### config.mk
export PLATFORM = asap7
export DESIGN_NAME = key_debounce
export DESIGN_NICKNAME = d
export VERILOG_FILES = /design/src/rtl/key_pkg.sv /design/src/rtl/sync_2ff.sv /design/src/rtl/key_debounce.sv
export SDC_FILE = /design/constraint.sdc
export NUM_CORES = 1
export LEC_CHECK = 0
export BUFFER_PORTS_ARGS = -buffer_cell BUFx2_ASAP7_75t_R
export CELL_PAD_IN_SITES_DETAIL_PLACEMENT = 1
export CELL_PAD_IN_SITES_GLOBAL_PLACEMENT = 2
export CORE_UTILIZATION = 25
export CORNER = TC
export CTS_CLUSTER_DIAMETER = 30
export DETAILED_ROUTE_END_ITERATION = 10
export PLACE_DENSITY = 0.49
export SYNTH_ARGS = -nofsm -noshare
export SYNTH_HDL_FRONTEND = slang
export SYNTH_HIERARCHICAL = 1
export SYNTH_MINIMUM_KEEP_SIZE = 0
export SYNTH_SLANG_ARGS = --single-unit
### constraint.sdc
# times in ps, capacitances in fF
create_clock -name clk -period 335 [get_ports clk]
set_input_delay 16.75 -clock clk [delete_from_list [all_inputs] [get_ports clk]]
set_output_delay 16.75 -clock clk [all_outputs]
set_load 3 [all_outputs]
### src/rtl/key_pkg.sv
// Shared types and constants for push-button debouncing.
package key_pkg;

   typedef enum logic [1:0] {
      IDLE_UP   = 2'd0,
      DEB_DOWN  = 2'd1,
      HELD_DOWN = 2'd2,
      DEB_UP    = 2'd3
   } key_state_t;

   localparam int unsigned KEY_CNT_20MS_50MHZ = 1_000_000;

   // Buttons are active-low at the pin.
   localparam logic KEY_PRESSED  = 1'b0;
   localparam logic KEY_RELEASED = 1'b1;

endpackage

### src/rtl/sync_2ff.sv
// Two-flop synchronizer for one asynchronous input; reset value selectable.
module sync_2ff #(
   parameter logic RST_VAL = 1'b0
) (
   input  logic clk,
   input  logic rst,
   input  logic d_i,
   output logic q_o
);

   logic meta_q;
   logic sync_q;

   always_ff @(posedge clk or posedge rst) begin
      if (rst) begin
         meta_q <= RST_VAL;
         sync_q <= RST_VAL;
      end else begin
         meta_q <= d_i;
         sync_q <= meta_q;
      end
   end

   assign q_o = sync_q;

endmodule

### src/rtl/key_debounce.sv
// Active-low key debouncer: a new level is accepted after CNT_MAX stable cycles
// and every accepted change is reported with a one-cycle key_flag pulse.
module key_debounce
   import key_pkg::*;
#(
   parameter int unsigned CNT_MAX = KEY_CNT_20MS_50MHZ
) (
   input  logic       clk,
   input  logic       rst,
   input  logic       key_in,
   output logic       key_value,
   output logic       key_flag,
   output key_state_t dbg_state_o
);

   localparam int unsigned CNT_W = (CNT_MAX > 1) ? $clog2(CNT_MAX) : 1;
   localparam logic [CNT_W-1:0] CNT_LAST = CNT_W'(CNT_MAX - 1);

   logic             key_s;
   key_state_t       state_q;
   logic [CNT_W-1:0] cnt_q;
   logic             key_value_q;
   logic             key_flag_q;

   sync_2ff #(
      .RST_VAL (KEY_RELEASED)
   ) u_sync (
      .clk (clk),
      .rst (rst),
      .d_i (key_in),
      .q_o (key_s)
   );

   // Flag defaults low every cycle, so it can never stay high two cycles running.
   always_ff @(posedge clk or posedge rst) begin
      if (rst) begin
         state_q     <= IDLE_UP;
         cnt_q       <= '0;
         key_value_q <= KEY_RELEASED;
         key_flag_q  <= 1'b0;
      end else begin
         key_flag_q <= 1'b0;
         unique case (state_q)
            IDLE_UP: begin
               if (key_s == KEY_PRESSED) begin
                  state_q <= DEB_DOWN;
                  cnt_q   <= '0;
               end
            end
            DEB_DOWN: begin
               if (key_s == KEY_RELEASED) begin
                  state_q <= IDLE_UP;
                  cnt_q   <= '0;
               end else if (cnt_q == CNT_LAST) begin
                  state_q     <= HELD_DOWN;
                  cnt_q       <= '0;
                  key_value_q <= KEY_PRESSED;
                  key_flag_q  <= 1'b1;
               end else begin
                  cnt_q <= cnt_q + CNT_W'(1);
               end
            end
            HELD_DOWN: begin
               if (key_s == KEY_RELEASED) begin
                  state_q <= DEB_UP;
                  cnt_q   <= '0;
               end
            end
            DEB_UP: begin
               if (key_s == KEY_PRESSED) begin
                  state_q <= HELD_DOWN;
                  cnt_q   <= '0;
               end else if (cnt_q == CNT_LAST) begin
                  state_q     <= IDLE_UP;
                  cnt_q       <= '0;
                  key_value_q <= KEY_RELEASED;
                  key_flag_q  <= 1'b1;
               end else begin
                  cnt_q <= cnt_q + CNT_W'(1);
               end
            end
            default: begin
               state_q <= IDLE_UP;
               cnt_q   <= '0;
            end
         endcase
      end
   end

   assign key_value   = key_value_q;
   assign key_flag    = key_flag_q;
   assign dbg_state_o = state_q;

endmodule

# Yosys cells after proc, flatten, opt, wreduce, memory -nomap -nowiden
# Cells that the tools add are included.
# W data, S select, Z words.
# word_totals
reg_bits	26
mem_bits_ro	0
memories	0
latch_bits	0
mem_bits_rw	0
word_cells	46
# classes
order_cmp	0
mux	22
n_shift	0
n_reduce_logical	5
addsub	1
n_bitwise	0
eq_ne	12
n_div	0
mul	0
# ops
operator	count
$mux W20	5
$pmux W20 S4	1
$add A20 B1 Y20 const B	1
$eq A20 B20 Y1 const B	1
$mux W2	6
$ne A2 B2 Y1 const B	4
$pmux W2 S4	1
$mux W1	7
$reduce_and A5 Y1	1
$eq A2 B2 Y1 const B	2
$ne A2 B1 Y1 const B	2
$pmux W1 S2	2
$reduce_and A4 Y1	1
$ne A3 B2 Y1 const B	1
$ne A3 B3 Y1 const B	1
$eq A2 B1 Y1 const B	1
$logic_not A2 Y1	1
$reduce_and A2 Y1	1
$reduce_bool A2 Y1	1

# Longest topological paths before layout
# Gate-level depths: netlist of run 1.
# depth
depth_word	4
depth_mapped	7

# Cells and area by module
# The synthesis of run 1 kept the hierarchy.
# modules_own_cells
module	area_per_inst_um2	seq_area_each_um2	instances	cells_each
key_debounce	23.168	9.098	1	156
sync_2ff	1.021	0.758	1	6

# Worst setup path after synthesis of run 1
# No wires, ideal clock.
# synth_path
path_kind	reg-to-reg
startpoint	register cnt_q[5]
endpoint	register cnt_q[19]
t_arrival_ps	278.0
stages_incl_launch_ff	7
n_path_buf	1
setup_time_ps	28.6
path_slack_ps	28.4
cell_sequence	DFFASRHQNx1 > OR4x1 > OR4x1 > BUFx6f > OR2x2 > OR4x1 > OAI21x1
# synth_between
elab_chain_cells	4
# synth_rtl
element	line_no	rtl
start, declared	key_debounce.sv:21	logic [CNT_W-1:0] cnt_q;
start signal, assigned	key_debounce.sv:60	cnt_q <= cnt_q + CNT_W'(1);
start signal, assigned	key_debounce.sv:79	cnt_q <= cnt_q + CNT_W'(1);
$add A20 B1 Y20 or $eq A20 B20 Y1 (tied branches)	--	
$mux W20 *	key_debounce.sv:54, key_debounce.sv:73	
$mux W20, on equally long branches	key_debounce.sv:70, key_debounce.sv:51	
$pmux W20 S4 *	key_debounce.sv:43	unique case (state_q)
# Every way passes the cells marked *; elsewhere a longest branch is shown, timed or not.
# A chain may end at the register's enable or synchronous reset.

# Worst setup path in the final report of run 1
# layout_path
startpoint	register cnt_q[18]
endpoint	register key_value_q (netlist: key_value)
# layout_between
elab_chain_cells	3
# layout_rtl
element	line_no	rtl
$eq A20 B20 Y1 *	key_debounce.sv:54, key_debounce.sv:73	
$ne A2 B2 Y1 (no line)	--	
$reduce_and A5 Y1 (no line) *	--	
end signal, assigned	key_debounce.sv:39	key_value_q <= KEY_RELEASED;
end signal, assigned	key_debounce.sv:57	key_value_q <= KEY_PRESSED;
end signal, assigned	key_debounce.sv:76	key_value_q <= KEY_RELEASED;
end, declared	key_debounce.sv:22	logic key_value_q;
# Marks and branches as above.

==> results.txt, run 1 <==
The run finished with clean final reports. The worst hold path was traced through 4 stages. The number of port buffers came out at 6. The reg2reg setup slack was 29 ps; the clock-pin transition on the worst setup and hold timing paths was 50 ps.

Power spread over the standard cell area amounts to 4070 nW/um^2. Along the worst path, the maximum fanout reaches 19. Largest area contributor in the netlist: DFFASRHQNx1. In this run the most used layer during global routing was M2. The maximum buffer depth of the clock tree came out at 2. Fraction of final layout cells with drive strength greater than 1: 28.3%. After legalization and detailed placement, the total HPWL measured 377 um. Global routing used 11.2% of the available M2 tracks. The worst setup path is launched from a flip-flop. Of the total power, combinational logic draws 17.1%.

Global routing finished with a remaining overflow of 0. The fraction of synthesis flops using an asynchronous set or reset pin was 100%; the cell count of the worst reg-to-reg path was 6. Across the run, the number of max-cap violations was 0. In this run the core area contains 36 standard-cell rows.

The worst hold path begins at key_in. Global routing consumed, on the M3 layer, 10.0% of the routing resources. The final max-slew violation count is 0.

The final standard cell count with taps included and fillers excluded was 277. Most common flop cell mapped by yosys: DFFASRHQNx1. After detailed routing, the number of remaining DRC violations is 0. Setup repair after global routing left no endpoint under its margin. The maximum number of pins on one net before global-route repair is 20, and the cell count after placement is 266. For the wire length reported by the detailed router, the log shows 500 um. The cell count after synthesis came out at 162.

In this run the static leakage power is 18.9 nW. At the end of routability-driven placement, the weighted congestion stood at 0.501. The number of post-CTS setup repair buffers was 0; the warning count from the yosys run was 33. The run gives 1626 as the number of global-route vias before repair. Net switching is 38.6% of the power.

The tightest min-delay check is of the in -> reg type. The run gives 35.8% as the clock group share of total power. The filler cell count in the final layout was 512. Dividing the detail-routed wire length by the instance count gives 1.81 um.

For this design, the sink count on the clock tree is 26. Setup violations remaining at the end of the flow were counted as 0. Measured along the x axis, the die boundary spans 11.8 um. For this run, the total global-route usage over all layers was measured as 4.76%. The count of nets left with antenna violations once routing finished came out at 0. The clock reaches the later pin of the worst-skew pair after 54 ps.

The proportion of netlist area held by the largest area contributor was 40.7%; the area added between synthesis and finish was 17.6%. After clock tree synthesis, the repair step resized 0 gates. The count of routing violations after the opening detailed-route iteration is 22. Registers are responsible for 47.1% of the overall power. Counting flops and latches in the post-synthesis netlist gives 26. The finished cells cover 28.4 sq um.

Summed over all nets, the switching power comes to 44.7 uW. In the final layout, the multi-input gates occupy 11.8 sq um. The worst clock skew is 5.92 ps, and the total cell area at the placement stage is 27.6 sq um. STA puts the critical path data arrival time at 347 ps. The tools report the end point of the most critical hold path as u_sync/meta_q.

The count of inserted antenna diode cells came out at 0. For the final count of hold timing violations, the log shows 0. The initial standard-cell utilization of the core was 25.5%.

Summing every instance area after synthesis gives 24.2 sq um. The die covers 140 sq um. Worst ir drop on vdd: 1.50 mV. After detailed routing, the number of vias per cell comes to 5.75.

After synthesis, the cell types taking the most area are DFFASRHQNx1 41%, OA31x2 5.4%, OR3x1 5.4%, OAI22x1 4.2%, INVx1 4.0%. From bottom edge to top edge, the die measures 11.8 um. The critical path class was reg -> reg. Type of element capturing the critical path: a flip-flop. Synthesized area divided by synthesized cell count: 0.149 sq um.

The global routing usage on M4 was 0.814%; the highest clock rate was 3.27 GHz. Beginning of the worst register-to-register path: cnt_q[18]. Across all layers, the routed design uses 1594 vias. For the final routed database, the setup TNS stands at 0 ps.

Clock tree synthesis selected as its root buffer the cell BUFx2. The smallest clock period supported by the final layout is computed as 306 ps. Length of the first detailed-routing pass in iterations: 3. The run gives 1 as the count of H-tree levels built during CTS. The worst register-to-register path ends at key_value. In the final layout, flip-flops and latches occupy 9.86 sq um.

The number of clock buffers added by TritonCTS is 3. For the pin with the worst max-slew slack, the measured transition is 111 ps. The run gives 95.0 sq um as the area of the core.

The number of different library cells in the post-synthesis netlist is 36, and the internal power consumption is 71.0 uW. Summing the sequential cell areas from Yosys gives 40.7% of the chip area. Dividing the final minimum period by the clock period gives 91.3%. The required time of the worst setup path was 376 ps; the net total in the final layout was 209. TritonCTS built the clock tree. 7 I/O pins were placed. The worst slew margin relative to its limit is 65.3%.

The first global-routing pass estimated 835 um of wire.
## through the flow
step           worst slack [ps]  utilization, %  power [mW]  hold WS (ps)
2_1_floorplan              28.4               -      0.0720         -4.28
3_3_place_gp               32.0            29.1      0.0751          17.8
3_5_place_dp               33.4            29.1      0.0752          18.4
4_1_cts                    27.5            29.9       0.117          3.27
5_1_grt                    18.4            29.9       0.121         0.847
6_report                   29.1            29.9       0.116          4.75
## how the worst max path moves through the flow
stage / start / to / slack, ps / depth (start not counted)
global route: cnt_q[2] / cnt_q[7] / 18 / 6
CTS: cnt_q[2] / cnt_q[19] / 27 / 5
finish: cnt_q[18] / key_value / 29 / 6
detailed placement: cnt_q[2] / cnt_q[19] / 33 / 5
floorplan: cnt_q[5] / cnt_q[19] / 28 / 6
global placement: cnt_q[2] / cnt_q[19] / 32 / 5
## state kept, by name, summed over array words and instances (netlist names)
signal and cells:
cnt_q 20, dbg_state_o 2, key_flag 1, key_value 1
u_sync/meta_q 1, u_sync/q_o 1
## cell usage after synthesis (all sizes together), types with 2 or more instances
master and instances:
OR3 15, OA31 6, OA21 4, AND2 2, XNOR2 3, AOI22 3, OAI22 7, TIEHI 2
AO32 5, NOR2 8, AND5 2, BUF 10, AO21 5, OAI21 6, NAND2 8, OR4 7
OR2 7, INV 25, DFFASRHQN 26, NOR3 3
## placed cells by master (no fill, tap or decap), types with 2 or more instances in the layout
cell	instances
OR3x1	15
NAND2x1	8
AO32x1	5
NOR2x1	7
NOR3x1	2
TIEHIx1	26
OA21x2	4
INVx3	4
OR2x2	7
DFFASRHQNx1	26
INVx1	22
OAI22x1	7
AO21x1	5
AND2x2	2
AOI22x1	3
OAI21x1	6
OR4x1	7
OA31x2	6
XNOR2x2	2
BUFx3	11
BUFx2	16
## power by group through the flow
| stage | sequential [mW] | clock [mW] | combinational (mW) |
|---|---|---|---|
| floorplan | 0.0567 | 0 | 0.0154 |
| global placement | 0.0566 | 0 | 0.0185 |
| detailed placement | 0.0566 | 0 | 0.0186 |
| CTS | 0.0544 | 0.0423 | 0.0199 |
| global route | 0.0545 | 0.0451 | 0.0211 |
| finish | 0.0544 | 0.0414 | 0.0198 |
## repair_timing
item,in CTS,in global routing
endpoints found under the hold margin,14,0
hold buffers,7,0
setup endpoints to repair,0,0
## layout make-up
| type | count | share of cell area (%) |
|---|---|---|
| clock inverters | 1 | 0.256 |
| multi-input cells | 99 | 41.6 |
| inverters | 25 | 4.15 |
| repair buffers | 25 | 7.23 |
| well taps | 72 | 7.38 |
| tie cells | 26 | 4.00 |
| clock buffers | 3 | 0.769 |
| flip-flops and latches | 26 | 34.6 |
## cells by family (layout without fill, tap and decap cells)
family                    Yosys count  after routing  synth area share, %
DFF                                26             26                 40.7
other                               2             26                0.362
and+or+nand+nor                    56             56                 23.8
buffers and inverters              35             54                 10.0
xor gates and xnor gates            3              3                 2.05
AOI/OAI and AO/OA                  40             40                 23.0
## critical path: stages (launching register included)
cell	delay [ps]
DFFASRHQNx1	89
NOR3x1	27
AND5x1	45
AND5x2	47
BUFx6f	30
AO31x2	25
AO22x2	22
## metal layers
metal / wire, um / part of all wire [%]
M3: 262 / 52
M5: 5 / 1.0
M2: 220 / 44
M6: 0 / 0
M7: 0 / 0
M4: 12 / 2.4
Power figures use the tool's default switching activity.
==> inputs of run 2 (changes only) <==
--- a/config.mk
+++ b/config.mk
@@ -5,6 +5,7 @@
 export SDC_FILE = /design/constraint.sdc
 export NUM_CORES = 1
 export LEC_CHECK = 0
+export ABC_AREA = 1
 export BUFFER_PORTS_ARGS = -buffer_cell BUFx2_ASAP7_75t_R
 export CELL_PAD_IN_SITES_DETAIL_PLACEMENT = 1
 export CELL_PAD_IN_SITES_GLOBAL_PLACEMENT = 2
==> run 2 against run 1 <==
Effect of this change: synthesized area increased by 3.8%; cell count rose by 3.2%; first-iteration DRC count down 64%; non-clock buffer count down 9; worst hold slack lost 0.54 ps.
==> results.txt, run 2 <==
The sink count of the clock tree is 26 (unchanged), and the minimum period implied by the final worst setup slack is 284 ps (was 306 ps). The run gives 1500 (was 1594) as the via count. The run gives 51 ps (was 29 ps) as the reg2reg setup slack. The number of nets with antenna violations after routing is 0 (unchanged). The number of register bits inferred by synthesis came out at 26 (unchanged). The wire length per cell is 1.61 um (was 1.81 um), and the number of cells produced by synthesis is 174 (was 162). The proportion of netlist area held by the largest area contributor is 39.3% (was 40.7%). Leading cell types in the layout, fill and taps excluded: 26 x DFFASRHQNx1, 26 x TIEHIx1, 21 x NOR2x1, 21 x INVx1, 19 x NAND2x1 (was 26 x DFFASRHQNx1, 26 x TIEHIx1, 22 x INVx1). The clock-pin transition on the worst setup and hold timing paths is 48 ps (was 50 ps). For the number of remaining DRC errors, the log shows 0 (unchanged).

Cell-by-cell listing of the critical path: NOR2x2 -> NAND2x2 -> NOR3x2 -> AOI21x1 -> INVx3 -> OAI22x1 (was NOR3x1 -> AND5x1 -> AND5x2 -> BUFx6f -> AO31x2 -> AO22x2). The final count of hold timing violations is 0 (unchanged), and the maximum buffer depth of the clock tree is 2 (unchanged). The tools report the startpoint class of the critical path as a flip-flop (unchanged). Transition time at the pin with the least slew margin: 98.4 ps (was 111 ps).

The run gives 30.1% (was 29.9%) as the share of the core filled with cells in the final layout. The logs give 13.3 sq um (was 11.8 sq um) for the area taken by multi-input logic gates and 53 ps (was 54 ps) for the clock latency at the later pin of the worst-skew pair. Path type of the worst min-delay path: in -> async (was in -> reg). The tools report the number of different library cells in the post-synthesis netlist as 29 (was 36). The largest area contributor in the netlist was DFFASRHQNx1 (unchanged).

The tools report the number of gates resized after CTS as 0 (unchanged). The cell area after synthesis is 25.1 sq um (was 24.2 sq um), and the total power is 170 uW (was 116 uW). Overall overflow remaining after global route: 0 (unchanged).

The standby leakage power is 18.9 nW (about the same), and the cell count after placement is 277 (was 266). The area added between synthesis and finish works out to 16.4% (was 17.6%). Register ranked first by flip-flop count: cnt_q (unchanged). The number of global-route vias before repair is 1504 (was 1626), and the initial standard-cell utilization of the core is 25.9% (was 25.5%). The run gives 286 (was 277) as the final standard cell count with taps included and fillers excluded. The critical path class is reg -> reg (unchanged). The number of setup violations in the final report was 0 (unchanged). The tools report the count of maximum capacitance violations as 0 (unchanged). The run finished with clean final reports. The total number of placement rows is 36 (unchanged). The tools report the final weighted congestion in routability-driven placement as 0.529 (was 0.501). The most frequent cell after synthesis is DFFASRHQNx1 (unchanged).

The run gives 558 (was 512) as the filler cell count in the final layout. The endpoint of the most critical register-to-register path is cnt_q[6] (was key_value). The beginning of the worst register-to-register path was cnt_q[0] (was cnt_q[18]). The top fanout value on the critical path was 11 (was 19); the wire length of the first global-routing pass was 753 um (was 835 um). Type of element capturing the critical path: a flip-flop (unchanged). Post-route standard cell area excluding fillers: 29.2 sq um (was 28.4 sq um).

Dominant cells by area after synthesis: DFFASRHQNx1 39%, NOR2x1 7.3%, NAND2x1 6.6%, OAI21x1 5.1%, XOR2x2 5.1% (was DFFASRHQNx1 41%, OA31x2 5.4%, OR3x1 5.4%, OAI22x1 4.2%, INVx1 4.0%). For the net total in the final layout, the log shows 219 (was 209). The buffer cell driving the clock tree root is BUFx2 (unchanged). The wire length reported by the detailed router is 460 um (was 500 um). The tools report the worst ir drop on vdd as 1.52 mV (was 1.50 mV). The run gives 4.10% (was 4.76%) as the total routing usage reported by global routing. The fraction of final layout cells with drive strength greater than 1 is 26.6% (was 28.3%), and the portion of the post-synthesis area used by sequential elements is 39.3% (was 40.7%). Total negative setup slack: 0 ps (unchanged).

The tools report the worst clock skew as 6.17 ps (was 5.92 ps). The count of H-tree levels built during CTS was 1 (unchanged). The fraction of synthesis flops using an asynchronous set or reset pin is 100% (unchanged), and the number of buffers created by CTS is 3 (unchanged). For the area of the core, the log shows 97.1 sq um (was 95.0 sq um). The maximum number of pins on one net before global-route repair was 19 (was 20); the worst hold slack was 4.22 ps (was 4.75 ps).

The height of the die came out at 12.0 um (was 11.8 um). The count of inserted antenna diode cells was 0 (unchanged). The arrival time at the worst endpoint is 317 ps (was 347 ps), and the via density per instance is 5.24 (was 5.75). For the number of post-CTS setup repair buffers, the log shows 0 (unchanged). The die width was 12.0 um (was 11.8 um); the number of port buffers was 6 (unchanged). The top-level port count is 7 (unchanged), and the delay of the slowest critical-path stage is 85 ps (was 89 ps).

The power density over the cells is 5810 nW/um^2 (was 4070 nW/um^2). The total cell area at the placement stage came out at 28.6 sq um (was 27.6 sq um). The most common flop cell mapped by yosys was DFFASRHQNx1 (unchanged).

The run gives 0 (unchanged) as the final max-slew violation count. The cell with the largest stage delay on the worst path is DFFASRHQNx1 (unchanged). For the highest clock rate, the log shows 3.53 GHz (was 3.27 GHz). Setup repair after global routing left no endpoint under its margin. For the worst-case setup slack after placement, the log shows 52.9 ps (was 33.4 ps).

The logs give 2 (was 3) for the length of the first detailed-routing pass in iterations and 33 (unchanged) for the warning count from the yosys run. The tools report the half-perimeter wire length of the detailed placement result as 358 um (was 377 um). The flip-flop count of the largest register, all copies and words added works out to 20 (unchanged). The tools report the count of routing violations after the opening detailed-route iteration as 8 (was 22).

The cell count of the worst reg-to-reg path is 6 (unchanged), and the required time of the worst setup path is 368 ps (was 376 ps). TritonCTS built the clock tree. Final worst-path setup slack: 51.4 ps (was 29.1 ps). For the area used by sequential logic in the layout, the log shows 9.86 sq um (unchanged). The run gives 69.3% (was 65.3%) as the worst slew margin relative to its limit. The final clock period utilization by the worst path is 84.7% (was 91.3%), and the die area is 145 sq um (was 140 sq um). Top cell types by occurrence after synthesis: 26 x DFFASRHQNx1, 21 x INVx1, 21 x NOR2x1 (was 26 x DFFASRHQNx1, 22 x INVx1, 15 x OR3x1). The synthesized area divided by synthesized cell count is 0.144 sq um (was 0.149 sq um).
## run 2: cell count changes in the layout (fill, tap and decap cells not counted), moves of 7 or more
cell / change
BUFx3: -7
OR3x1: -13
XOR2x2: +8
NOR2x1: +14
NAND2x1: +11
OR4x1: -7
## run 2: layer usage
layer	vias to the layer above	share of wire (%)	wire length, um	track usage (%)
M1	599	-	-	-
M2	872	46	212	9.58
M3	19	49	227	8.26
M4	10	2.2	10	0.842
M5	0	1.7	8	1.21
M6	0	0	0	0
M7	-	0	0	0
## run 2: cell families (layout without fill, tap and decap cells)
family / Yosys count / count (layout) / share of synthesized area, %
AND/OR/NAND/NOR: 72 / 72 / 30.3
buffers and inverters: 31 / 47 / 7.43
AO/OA/AOI/OAI: 30 / 30 / 14.3
flip-flops: 26 / 26 / 39.3
XOR/XNOR: 13 / 13 / 8.30
other: 2 / 26 / 0.348
## run 2: layout make-up
type                       instances  share of cell area, %
multi-input combinational        115                   45.5
sequential                        26                   33.7
tap                               72                   7.19
inverter                          28                   4.74
timing repair buffer              16                   4.19
tie                               26                   3.89
clock buffer                       3                  0.749
## run 2: how the worst max path moves through the flow
stage / startpoint / to / slack, ps / depth (start not counted)
after CTS: cnt_q[0] / cnt_q[9] / 50 / 6
after global placement: cnt_q[0] / cnt_q[13] / 53 / 7
after detailed placement: cnt_q[0] / cnt_q[13] / 53 / 7
after floorplan: cnt_q[8] / cnt_q[11] / 65 / 8
after global routing: cnt_q[0] / cnt_q[9] / 36 / 6
final: cnt_q[0] / cnt_q[6] / 51 / 6
## run 2: critical path: cells and delay by family (launching register included)
family / cells / cell delay (ps)
AND/OR/NAND/NOR: 3 / 78
buffers and inverters: 1 / 37
flip-flops: 1 / 85
AO/OA/AOI/OAI: 2 / 59
## run 2: report_power, final
group	internal (mW)	total, mW	switching [mW]
logic	0.0187	0.0596	0.0408
clock network	0.00944	0.0386	0.0292
registers	0.0627	0.0716	0.00886
## run 2: timing repair
action	in CTS	in global routing
hold buffers	6	0
setup endpoints to repair	0	0
hold endpoints to repair	9	0
==> inputs of run 3 (changes only) <==
==> constraint.sdc (replaced) <==
# times in ps, capacitances in fF
create_clock -name clk -period 295 [get_ports clk]
set_input_delay 14.75 -clock clk [delete_from_list [all_inputs] [get_ports clk]]
set_output_delay 14.75 -clock clk [all_outputs]
set_load 3 [all_outputs]
==> run 3 against run 2 <==
Effect of this change: critical path depth increased by 1; power rose by 23%; sequential share of layout area is 1.6 points lower; clock power rose by 25%; via count is 8.8% higher; clock-buffer cell count stayed put; cell count is 5.9% higher; maximum frequency fell by 0.77%; worst hold slack better by 11 ps; non-clock buffer count rose by 16; setup slack worse by 42 ps; largest cell class unchanged; clock skew increased by 0.85 ps; critical endpoint is now cnt_q[11].
==> results.txt, run 3 (synthesized netlist as in run 2, its figures left out) <==
The number of nets with antenna violations after routing was 0 (unchanged). For the sum of M3 wire segment lengths after detailed routing, the log shows 256 um (was 227 um). The logs give 1.74 mV (was 1.52 mV) for the worst ir drop on vdd and 12 um (was 10 um) for the amount of wire on M4 after detailed routing. The post-route standard cell area excluding fillers is 30.7 sq um (was 29.2 sq um).

Count of H-tree levels built during CTS: 1 (unchanged). The worst clock skew is 7.02 ps (was 6.17 ps). The number of setup violations in the final report is 0 (unchanged), and the area of the core is 97.1 sq um (unchanged). The run finished with clean final reports.

The path type of the worst min-delay path is in -> async (unchanged). Minimum period implied by the final worst setup slack: 286 ps (was 284 ps). The filler cell count in the final layout was 548 (was 558). The run gives 26 (unchanged) as the sink count of the clock tree. The maximum number of pins on one net before global-route repair was 18 (was 19); the highest clock rate was 3.50 GHz (was 3.53 GHz). The run gives 286 (was 277) as the cell count after placement. The count of routing violations after the opening detailed-route iteration came out at 16 (was 8). The maximum buffer depth of the clock tree came out at 2 (unchanged). The logs give 0 (unchanged) for the count of maximum capacitance violations and 320 ps (was 317 ps) for the arrival time at the worst endpoint.

The top fanout value on the critical path works out to 5 (was 11). The tools report the beginning of the worst register-to-register path as cnt_q[1] (was cnt_q[0]). The fraction of final layout cells with drive strength greater than 1 was 32.0% (was 26.6%).

The final standard cell count with taps included and fillers excluded is 303 (was 286), and the wire length per cell is 1.68 um (was 1.61 um). TritonCTS built the clock tree. The clock-pin transition on the worst setup and hold timing paths was 53 ps (was 48 ps). The wire length reported by the detailed router was 509 um (was 460 um); the via density per instance was 5.39 (was 5.24). For the length of the first detailed-routing pass in iterations, the log shows 3 (was 2).

The final count of hold timing violations came out at 0 (unchanged). The run gives 76.0% (was 69.3%) as the worst slew margin relative to its limit. The final clock period utilization by the worst path is 96.9% (was 84.7%), and the number of port buffers is 6 (unchanged). The logs give 31.6% (was 30.1%) for the share of the core filled with cells in the final layout and 3 (unchanged) for the number of buffers created by CTS. The via count is 1632 (was 1500), and the total cell area at the placement stage is 29.3 sq um (was 28.6 sq um). Clock latency at the later pin of the worst-skew pair: 55 ps (was 53 ps). Startpoint class of the critical path: a flip-flop (unchanged).

Wire length of the first global-routing pass: 826 um (was 753 um). Final weighted congestion in routability-driven placement: 0.553 (was 0.529). The tools report the number of global-route vias before repair as 1598 (was 1504).

The final max-slew violation count was 0 (unchanged). Total routing usage reported by global routing: 4.50% (was 4.10%). Type of element capturing the critical path: a flip-flop (unchanged). The run gives 21.7 nW (was 18.9 nW) as the standby leakage power. The tools report the buffer cell driving the clock tree root as BUFx2 (unchanged). Leading cell types in the layout, fill and taps excluded: 26 x DFFASRHQNx1, 26 x TIEHIx1, 21 x NOR2x1, 21 x INVx1, 19 x NAND2x1 (unchanged). The tools report the overall overflow remaining after global route as 0 (unchanged). The register ranked first by flip-flop count is cnt_q (unchanged).

The tools report the required time of the worst setup path as 330 ps (was 368 ps). The flip-flop count of the largest register, all copies and words added works out to 20 (unchanged). Height of the die: 12.0 um (unchanged).

The total negative setup slack is 0 ps (unchanged), and the total number of placement rows is 36 (unchanged). The cell count of the worst reg-to-reg path is 7 (was 6). The number of remaining DRC errors came out at 0 (unchanged). Reg2reg setup slack: 9 ps (was 51 ps). The die width came out at 12.0 um (unchanged). The area added between synthesis and finish is 22.1% (was 16.4%). The die area is 145 sq um (unchanged).

The count of inserted antenna diode cells came out at 0 (unchanged). The endpoint of the most critical register-to-register path is cnt_q[11] (was cnt_q[6]). The initial standard-cell utilization of the core is 25.9% (unchanged).

Setup repair after global routing left no endpoint under its margin. Power density over the cells: 6790 nW/um^2 (was 5810 nW/um^2). The net total in the final layout is 235 (was 219), and the M2 layer wirelength in the final routing is 232 um (was 212 um). The critical path class was reg -> reg (unchanged). The transition time at the pin with the least slew margin came out at 76.7 ps (was 98.4 ps). The half-perimeter wire length of the detailed placement result is 398 um (was 358 um), and the top-level port count is 7 (unchanged). The number of gates resized after CTS was 0 (unchanged).
-- run 3: changes by cell type in the layout (fill, tap and decap cells not counted), sizes merged --
cell / before / now
BUF: 19 / 35
INV: 28 / 29
-- run 3: routing by layer --
layer	vias to the layer above	global-route usage, %	share of wire [%]
M7	-	0	0
M6	0	0	0
M5	0	1.21	1.6
M4	7	0.815	2.4
M3	26	9.03	50
M2	967	10.8	46
M1	632	-	-
-- run 3: final cells by class --
cell class | count | area [sq um] | area share [%]
clock buffers | 3 | 0.219 | 0.713
clock inverters | 1 | 0.0729 | 0.238
inverters | 28 | 1.39 | 4.52
multi-input cells | 115 | 13.3 | 43.4
flip-flops and latches | 26 | 9.86 | 32.1
well taps | 72 | 2.10 | 6.85
tie cells | 26 | 1.14 | 3.71
repair buffers | 32 | 2.60 | 8.46
-- run 3: power by group --
part	total, mW	internal (mW)	switching, mW	leakage [nW]
sequential	0.0798	0.0712	0.00858	3.79
clock	0.0484	0.0121	0.0363	0.281
combinational	0.0799	0.0286	0.0513	17.6
-- run 3: worst max-delay path by stage --
stage,from,to,cells past startpoint
floorplan,cnt_q[8],cnt_q[11],8
global placement,cnt_q[3],cnt_q[13],7
detailed placement,cnt_q[3],cnt_q[13],7
CTS,cnt_q[3],cnt_q[13],7
global route,cnt_q[1],cnt_q[13],7
finish,cnt_q[1],cnt_q[11],7
-- run 3: per-stage QoR --
step	power [mW]	setup slack [ps]	hold WS, ps
after floorplan	0.142	24.5	-6.28
after global placement	0.161	17.2	15.8
after detailed placement	0.161	15.9	16.5
after CTS	0.211	7.34	11.0
after global routing	0.219	0.219	11.4
final	0.208	9.19	15.0
-- run 3: critical path: stages, from the launching register on --
cell and delay (ps):
DFFASRHQNx1 84, NOR2x2 28, NAND2x2 22, NOR2x2 25, NAND2x2 30, BUFx3 24
XNOR2x2 35, OAI22x1 12
-- run 3: repair_timing --
action / 4_1_cts / 5_1_grt
hold endpoints to repair: 10 / 0
hold buffers: 8 / 0
endpoints found under the setup margin: 0 / 3
setup buffers: 0 / 5
